File: config.mk
export PLATFORM = asap7
export DESIGN_NAME = rob_ctrl
export DESIGN_NICKNAME = d
export VERILOG_FILES = /design/src/rtl/rob_ctrl_pkg.sv /design/src/rtl/rob_ptr.sv /design/src/rtl/rob_ctrl.sv
export SDC_FILE = /design/constraint.sdc
export NUM_CORES = 2
export LEC_CHECK = 0
export BUFFER_PORTS_ARGS = -buffer_cell BUFx2_ASAP7_75t_R
export CORE_MARGIN = 1
export CORE_UTILIZATION = 23
export CORNER = BC
export CTS_CLUSTER_SIZE = 20
export DETAILED_ROUTE_END_ITERATION = 6
export GPL_ROUTABILITY_DRIVEN = 1
export PLACE_DENSITY = 0.36
export SETUP_SLACK_MARGIN = 5.0
export SYNTH_ARGS = -nofsm -noshare
export SYNTH_HDL_FRONTEND = slang
export SYNTH_SLANG_ARGS = --single-unit
export TNS_END_PERCENT = 20
File: constraint.sdc
# times in ps, capacitances in fF
create_clock -name clock -period 790 [get_ports clock]
set_input_delay 79 -clock clock [delete_from_list [all_inputs] [get_ports clock]]
set_output_delay 79 -clock clock [all_outputs]
set_load 1 [all_outputs]
File: src/rtl/rob_ctrl_pkg.sv
// Shared reorder-buffer types and widths.
package rob_ctrl_pkg;

  localparam int ROB_SLOT_W = 7;
  localparam int REG_W      = 5;
  localparam int DATA_W     = 32;
  localparam int COUNT_W    = 8;

  // Architectural entry layout shared with the rest of the core.
  typedef struct packed {
    logic              pc_valid;       // live flag, cleared by flush
    logic [REG_W-1:0]  dest_reg;
    logic              dest_reg_valid;
    logic              stream;
    logic [DATA_W-1:0] result_hi;
    logic [DATA_W-1:0] result_lo;
  } rob_entry_t;

  // Controller-side entry: architectural fields plus bookkeeping.
  typedef struct packed {
    rob_entry_t ent;
    logic       busy;                  // slot allocated
    logic       done;                  // result written back
  } rob_ctrl_entry_t;

endpackage

File: src/rtl/rob_ptr.sv
// Head/tail pointers with wrap bit and the occupancy flags derived from them.
module rob_ptr
  import rob_ctrl_pkg::*;
#(
  parameter int DEPTH = 32,
  parameter int PTR_W = $clog2(DEPTH) + 1
) (
  input  logic               clock,
  input  logic               reset_n,
  input  logic               inc_head,
  input  logic               inc_tail,
  output logic [PTR_W-1:0]   head,
  output logic [PTR_W-1:0]   tail,
  output logic               full,
  output logic               empty,
  output logic [COUNT_W-1:0] count
);

  localparam int IDX_W = PTR_W - 1;

  logic [PTR_W-1:0] occ;

  // Pointers advance by one; the MSB toggles naturally on wrap.
  always_ff @(posedge clock or negedge reset_n) begin
    if (!reset_n) begin
      head <= '0;
      tail <= '0;
    end else begin
      if (inc_head) head <= head + PTR_W'(1);
      if (inc_tail) tail <= tail + PTR_W'(1);
    end
  end

  // Occupancy: equal pointers mean empty, equal index with opposite wrap means full.
  always_comb begin
    occ   = tail - head;
    empty = (head == tail);
    full  = (head[IDX_W-1:0] == tail[IDX_W-1:0]) && (head[IDX_W] != tail[IDX_W]);
    count = COUNT_W'(occ);
  end

endmodule

File: src/rtl/rob_ctrl.sv
// Reorder-buffer controller: in-order allocate, by-slot writeback,
// stream-based squash and in-order retire to the register file.
module rob_ctrl
  import rob_ctrl_pkg::*;
#(
  parameter int DEPTH = 32
) (
  input  logic                  clock,
  input  logic                  reset_n,
  input  logic                  alloc_req,
  input  logic [REG_W-1:0]      alloc_dest_reg,
  input  logic                  alloc_dest_reg_valid,
  input  logic                  alloc_stream,
  output logic                  alloc_gnt,
  output logic [ROB_SLOT_W-1:0] alloc_slot,
  input  logic                  wr_valid,
  input  logic [ROB_SLOT_W-1:0] wr_slot,
  input  logic [DATA_W-1:0]     wr_result_hi,
  input  logic [DATA_W-1:0]     wr_result_lo,
  input  logic                  flush,
  input  logic                  flush_stream,
  output logic                  commit_valid,
  input  logic                  commit_ready,
  output logic [REG_W-1:0]      commit_dest_reg,
  output logic                  commit_dest_reg_valid,
  output logic [DATA_W-1:0]     commit_result_hi,
  output logic [DATA_W-1:0]     commit_result_lo,
  output logic [COUNT_W-1:0]    count,
  output logic                  full,
  output logic                  empty
);

  localparam int IDX_W = $clog2(DEPTH);
  localparam int PTR_W = IDX_W + 1;

  rob_ctrl_entry_t  mem [DEPTH];
  logic [PTR_W-1:0] head, tail;
  logic [IDX_W-1:0] head_idx, tail_idx, wr_idx;
  logic             wr_hit, retire, auto_retire;
  rob_ctrl_entry_t  head_e;

  rob_ptr #(.DEPTH(DEPTH), .PTR_W(PTR_W)) u_ptr (
    .clock    (clock),
    .reset_n  (reset_n),
    .inc_head (retire),
    .inc_tail (alloc_gnt),
    .head     (head),
    .tail     (tail),
    .full     (full),
    .empty    (empty),
    .count    (count)
  );

  // Allocation grant, writeback qualification and head retire decision.
  always_comb begin
    head_idx  = head[IDX_W-1:0];
    tail_idx  = tail[IDX_W-1:0];
    wr_idx    = wr_slot[IDX_W-1:0];
    alloc_gnt = alloc_req && !full;
    alloc_slot = ROB_SLOT_W'(tail_idx);
    // Out-of-range slots are dropped before indexing so they cannot alias.
    wr_hit    = wr_valid && ({1'b0, wr_slot} < COUNT_W'(DEPTH)) && mem[wr_idx].busy;
    head_e    = mem[head_idx];
    commit_valid          = head_e.busy && head_e.ent.pc_valid && head_e.done;
    auto_retire           = head_e.busy && !head_e.ent.pc_valid;
    retire                = (commit_valid && commit_ready) || auto_retire;
    commit_dest_reg       = head_e.ent.dest_reg;
    commit_dest_reg_valid = head_e.ent.dest_reg_valid;
    commit_result_hi      = head_e.ent.result_hi;
    commit_result_lo      = head_e.ent.result_lo;
  end

  // Per-entry update. Alloc and retire never target the same slot (full
  // blocks alloc, empty has nothing to retire), and a write in the alloc
  // cycle misses because busy is still the pre-edge value.
  always_ff @(posedge clock or negedge reset_n) begin
    if (!reset_n) begin
      for (int i = 0; i < DEPTH; i++) mem[i] <= '0;
    end else begin
      for (int i = 0; i < DEPTH; i++) begin
        if (alloc_gnt && (IDX_W'(i) == tail_idx)) begin
          mem[i].busy               <= 1'b1;
          mem[i].done               <= 1'b0;
          mem[i].ent.pc_valid       <= !(flush && (alloc_stream != flush_stream));
          mem[i].ent.dest_reg       <= alloc_dest_reg;
          mem[i].ent.dest_reg_valid <= alloc_dest_reg_valid;
          mem[i].ent.stream         <= alloc_stream;
        end else begin
          if (wr_hit && (IDX_W'(i) == wr_idx)) begin
            mem[i].done          <= 1'b1;
            mem[i].ent.result_hi <= wr_result_hi;
            mem[i].ent.result_lo <= wr_result_lo;
          end
          if (flush && mem[i].busy && (mem[i].ent.stream != flush_stream))
            mem[i].ent.pc_valid <= 1'b0;
          if (retire && (IDX_W'(i) == head_idx))
            mem[i].busy <= 1'b0;
        end
      end
    end
  end

endmodule

==> impl_results.md <==
- Status: finished, violations left
- Failing checks: slew limit
- # rows: 330
- Critical path's largest stage delay: 80 ps
- Hpwl dp: 38.0 mm
- Layout Area Growth over Synthesis: 10.6%
- Delay-heaviest family, CP: buffers and inverters
- Slowest-stage cell, CP: DFFASRHQNx1
- Final Setup Violations: 0
- Final setup TNS: 0 ps
- Crit path buffers/inverters: 4
- Slew Limit Headroom: -6.56%
- Synthesized area: 1830 um2
- Port bufs: 169
- Reg clk slew, reported paths: 13 ps
- Final cell count without fillers: 16300
- Post-cts resize count: 0
- Worst min path class: reg -> reg
- Core area: 7950 um2
- Critical Path RT: 711 ps
- Register bit total from synthesis: 2380
- Max Root-Sink Buffers: 4
- LEAKAGE: 1100 nW
- IO Pins: 174
- Drt drc: 0
- Mean Syn Cell Area: 0.141 um2
- M3 Usage GRT: 17.7%
- Busiest grt layer: M2
- Crit share post-route: 88.8%
- Layout Nets: 15100
- Storage cell area: 902 um2
- Skew final: 11.9 ps
- Min Clock Period, post-route: 702 ps
- Unrepaired setup endpoints after global routing: false
- Peak supply drop: 0.00367 V
- CTS tree: done
- Fill cell count: 35700
- DIE AREA: 8330 um2
- Synth unique cells: 41
- Initial DRC count: 2935
- Max Fanout on Critical Path: 95
- FFs w/ async S/R, synth: 100%
- Fraction of layout cells with a size suffix above 1: 21.1%
- Cts hold-fix bufs: 251
- Global placer's final weighted congestion: 0.547
- Clock latency on the worst-skew pair: 117 ps
- Cell area power density: 9620 nW/um2
- Antenna cells: 0
- Yosys Warn Count: 1
- Post-synth top flop: DFFASRHQNx1
- Crit path DAT: 623 ps
- Total GRT Usage: 8.93%
- Pin count of the biggest net entering global routing: 114
- GR M4 Demand/Resource: 1.36%
- Max-Cap Viols: 0
- Vias in the first global route: 110000
- CTS root buf: BUFx24
- Cell count after synthesis: 13000
- Die Span X: 91.3 um
- Worst Setup Path Type: reg -> out
- Seq/Total Area, Yosys: 49.2%
- Gr ovfl total: 0
- DR vias: 133000
- Post-route ant nets: 0
- Setup Fix Bufs, Post-CTS: 0
- DRT Wirelength: 64.8 mm
- H-tree depth: 4
- Multi-input logic area: 790 um2
- Highest Clock Rate: 1.42 GHz
- Crit path cell chain: BUFx6f -> BUFx3 -> BUFx6f -> OA211x2 -> OR3x1 -> AO32x1 -> OR3x1 -> OA21x2 -> BUFx2
- Pre-antenna DRT Iters: 6
- CTS Buf Count: 151
- Commonest cells after routing, fill and taps aside: 2380 x DFFASRHQNx1, 2380 x TIEHIx1, 1932 x AO21x1, 1679 x NOR2x1, 1553 x NAND2x1
- Max-slew violation count: 43
- Die H: 91.3 um
- Clock tree sinks: 2380
- Inst Count DP: 15800
- First-pass GRT wire length: 87.0 mm
- Starting Density: 23.1%
- Hold_ws: 38.9 ps
- Vias per cell: 8.14
- Crit path capture type: output pin
- Final hold violation count: 0
- Routed wire per std cell: 3.98 um
- Tightest Pin Transition: 341 ps
- Critical Path Start Type: flip-flop
- Grt M2 use: 23.5%
## metal layers
| layer | up-vias | wire, um |
|---|---|---|
| M2 | 82500 | 29900 |
| M6 | 4 | 0 |
| M1 | 44500 | - |
| M4 | 408 | 3420 |
| M5 | 4 | 882 |
| M7 | - | 12 |
| M3 | 5249 | 30600 |
## path summary, 6_finish.rpt
| kind | startpoint | endpoint | slack [ps] | depth (start not counted) |
|---|---|---|---|---|
| min in group asynchronous | reset_n | mem[244] | 47 | 5 |
| min | mem[75] | mem[75] | 39 | 1 |
| min reg2reg | mem[75] | mem[75] | 39 | 1 |
| max | u_ptr.head[1] | commit_result_hi[22] | 88 | 9 |
| max reg2reg | u_ptr.head[0] | mem[2115] | 186 | 12 |
| max in group asynchronous | reset_n | mem[1606] | 529 | 7 |
## report_power, final
part / switching (mW) / internal (mW)
logic: 4.49 / 4.09
clock network: 1.83 / 3.00
registers: 0.678 / 5.40
## cells by family (layout without fill, tap and decap cells)
group / after synthesis / after routing / synth area share, %
AOI/OAI and AO/OA: 4070 / 4070 / 22.3
xor gates and xnor gates: 51 / 51 / 0.446
adders and majority gates: 6 / 6 / 0.0509
buffers and inverters: 2289 / 2048 / 7.78
DFF: 2380 / 2380 / 49.2
other: 2 / 2384 / 0.00477
and+or+nand+nor: 4188 / 4188 / 20.2
## final cells by class
class / instances / share of cell area (%)
clock buffer: 241 / 3.94
sequential: 2380 / 44.5
tie: 2384 / 5.15
clock inverter: 18 / 0.166
tap: 1158 / 1.67
timing repair buffer: 741 / 3.27
inverter: 1048 / 2.27
multi-input combinational: 8315 / 39.0
## cell usage after synthesis, types with 4 or more instances
cell type	n	area (um2)
NOR2x1	1683	147
OR3x1	371	32.5
NAND3x1	5	0.802
AOI22x1	27	3.94
AND4x1	22	2.25
BUFx12f	7	1.84
OR2x2	182	15.9
NAND2x2	9	1.31
MAJx2	4	0.525
AO32x1	74	8.63
XOR2x2	6	0.962
NAND2x1	1553	136
AO21x1	1932	169
AND5x1	4	0.467
OR4x1	41	4.18
BUFx6f	34	4.96
INVx1	1047	45.8
DFFASRHQNx1	2380	902
OA211x2	1000	117
AOI21x1	15	1.75
OAI21x1	205	23.9
AO221x1	33	4.81
BUFx3	134	11.7
XNOR2x2	45	7.22
BUFx2	1055	76.9
BUFx4f	11	1.28
AND3x1	178	15.6
AND2x2	129	11.3
AO21x2	56	5.72
OA21x2	723	73.8
## metrics by stage
step / setup slack [ps] / instance area, um2 / power [mW] / utilization [%]
detailed placement: 227 / 1920 / 14.7 / 24.2
global placement: 194 / 1920 / 14.7 / 24.2
global route: 68.1 / 2030 / 20.2 / 25.5
finish: 88.1 / 2030 / 19.5 / 25.5
floorplan: 371 / 1940 / 12.8 / -
CTS: 93.8 / 2020 / 19.6 / 25.5
## state kept, by name (all words and copies together), names as in the netlist
signal      count
u_ptr.head      6
mem          2368
u_ptr.tail      6
No activity file was read; power rests on OpenSTA's default activity.
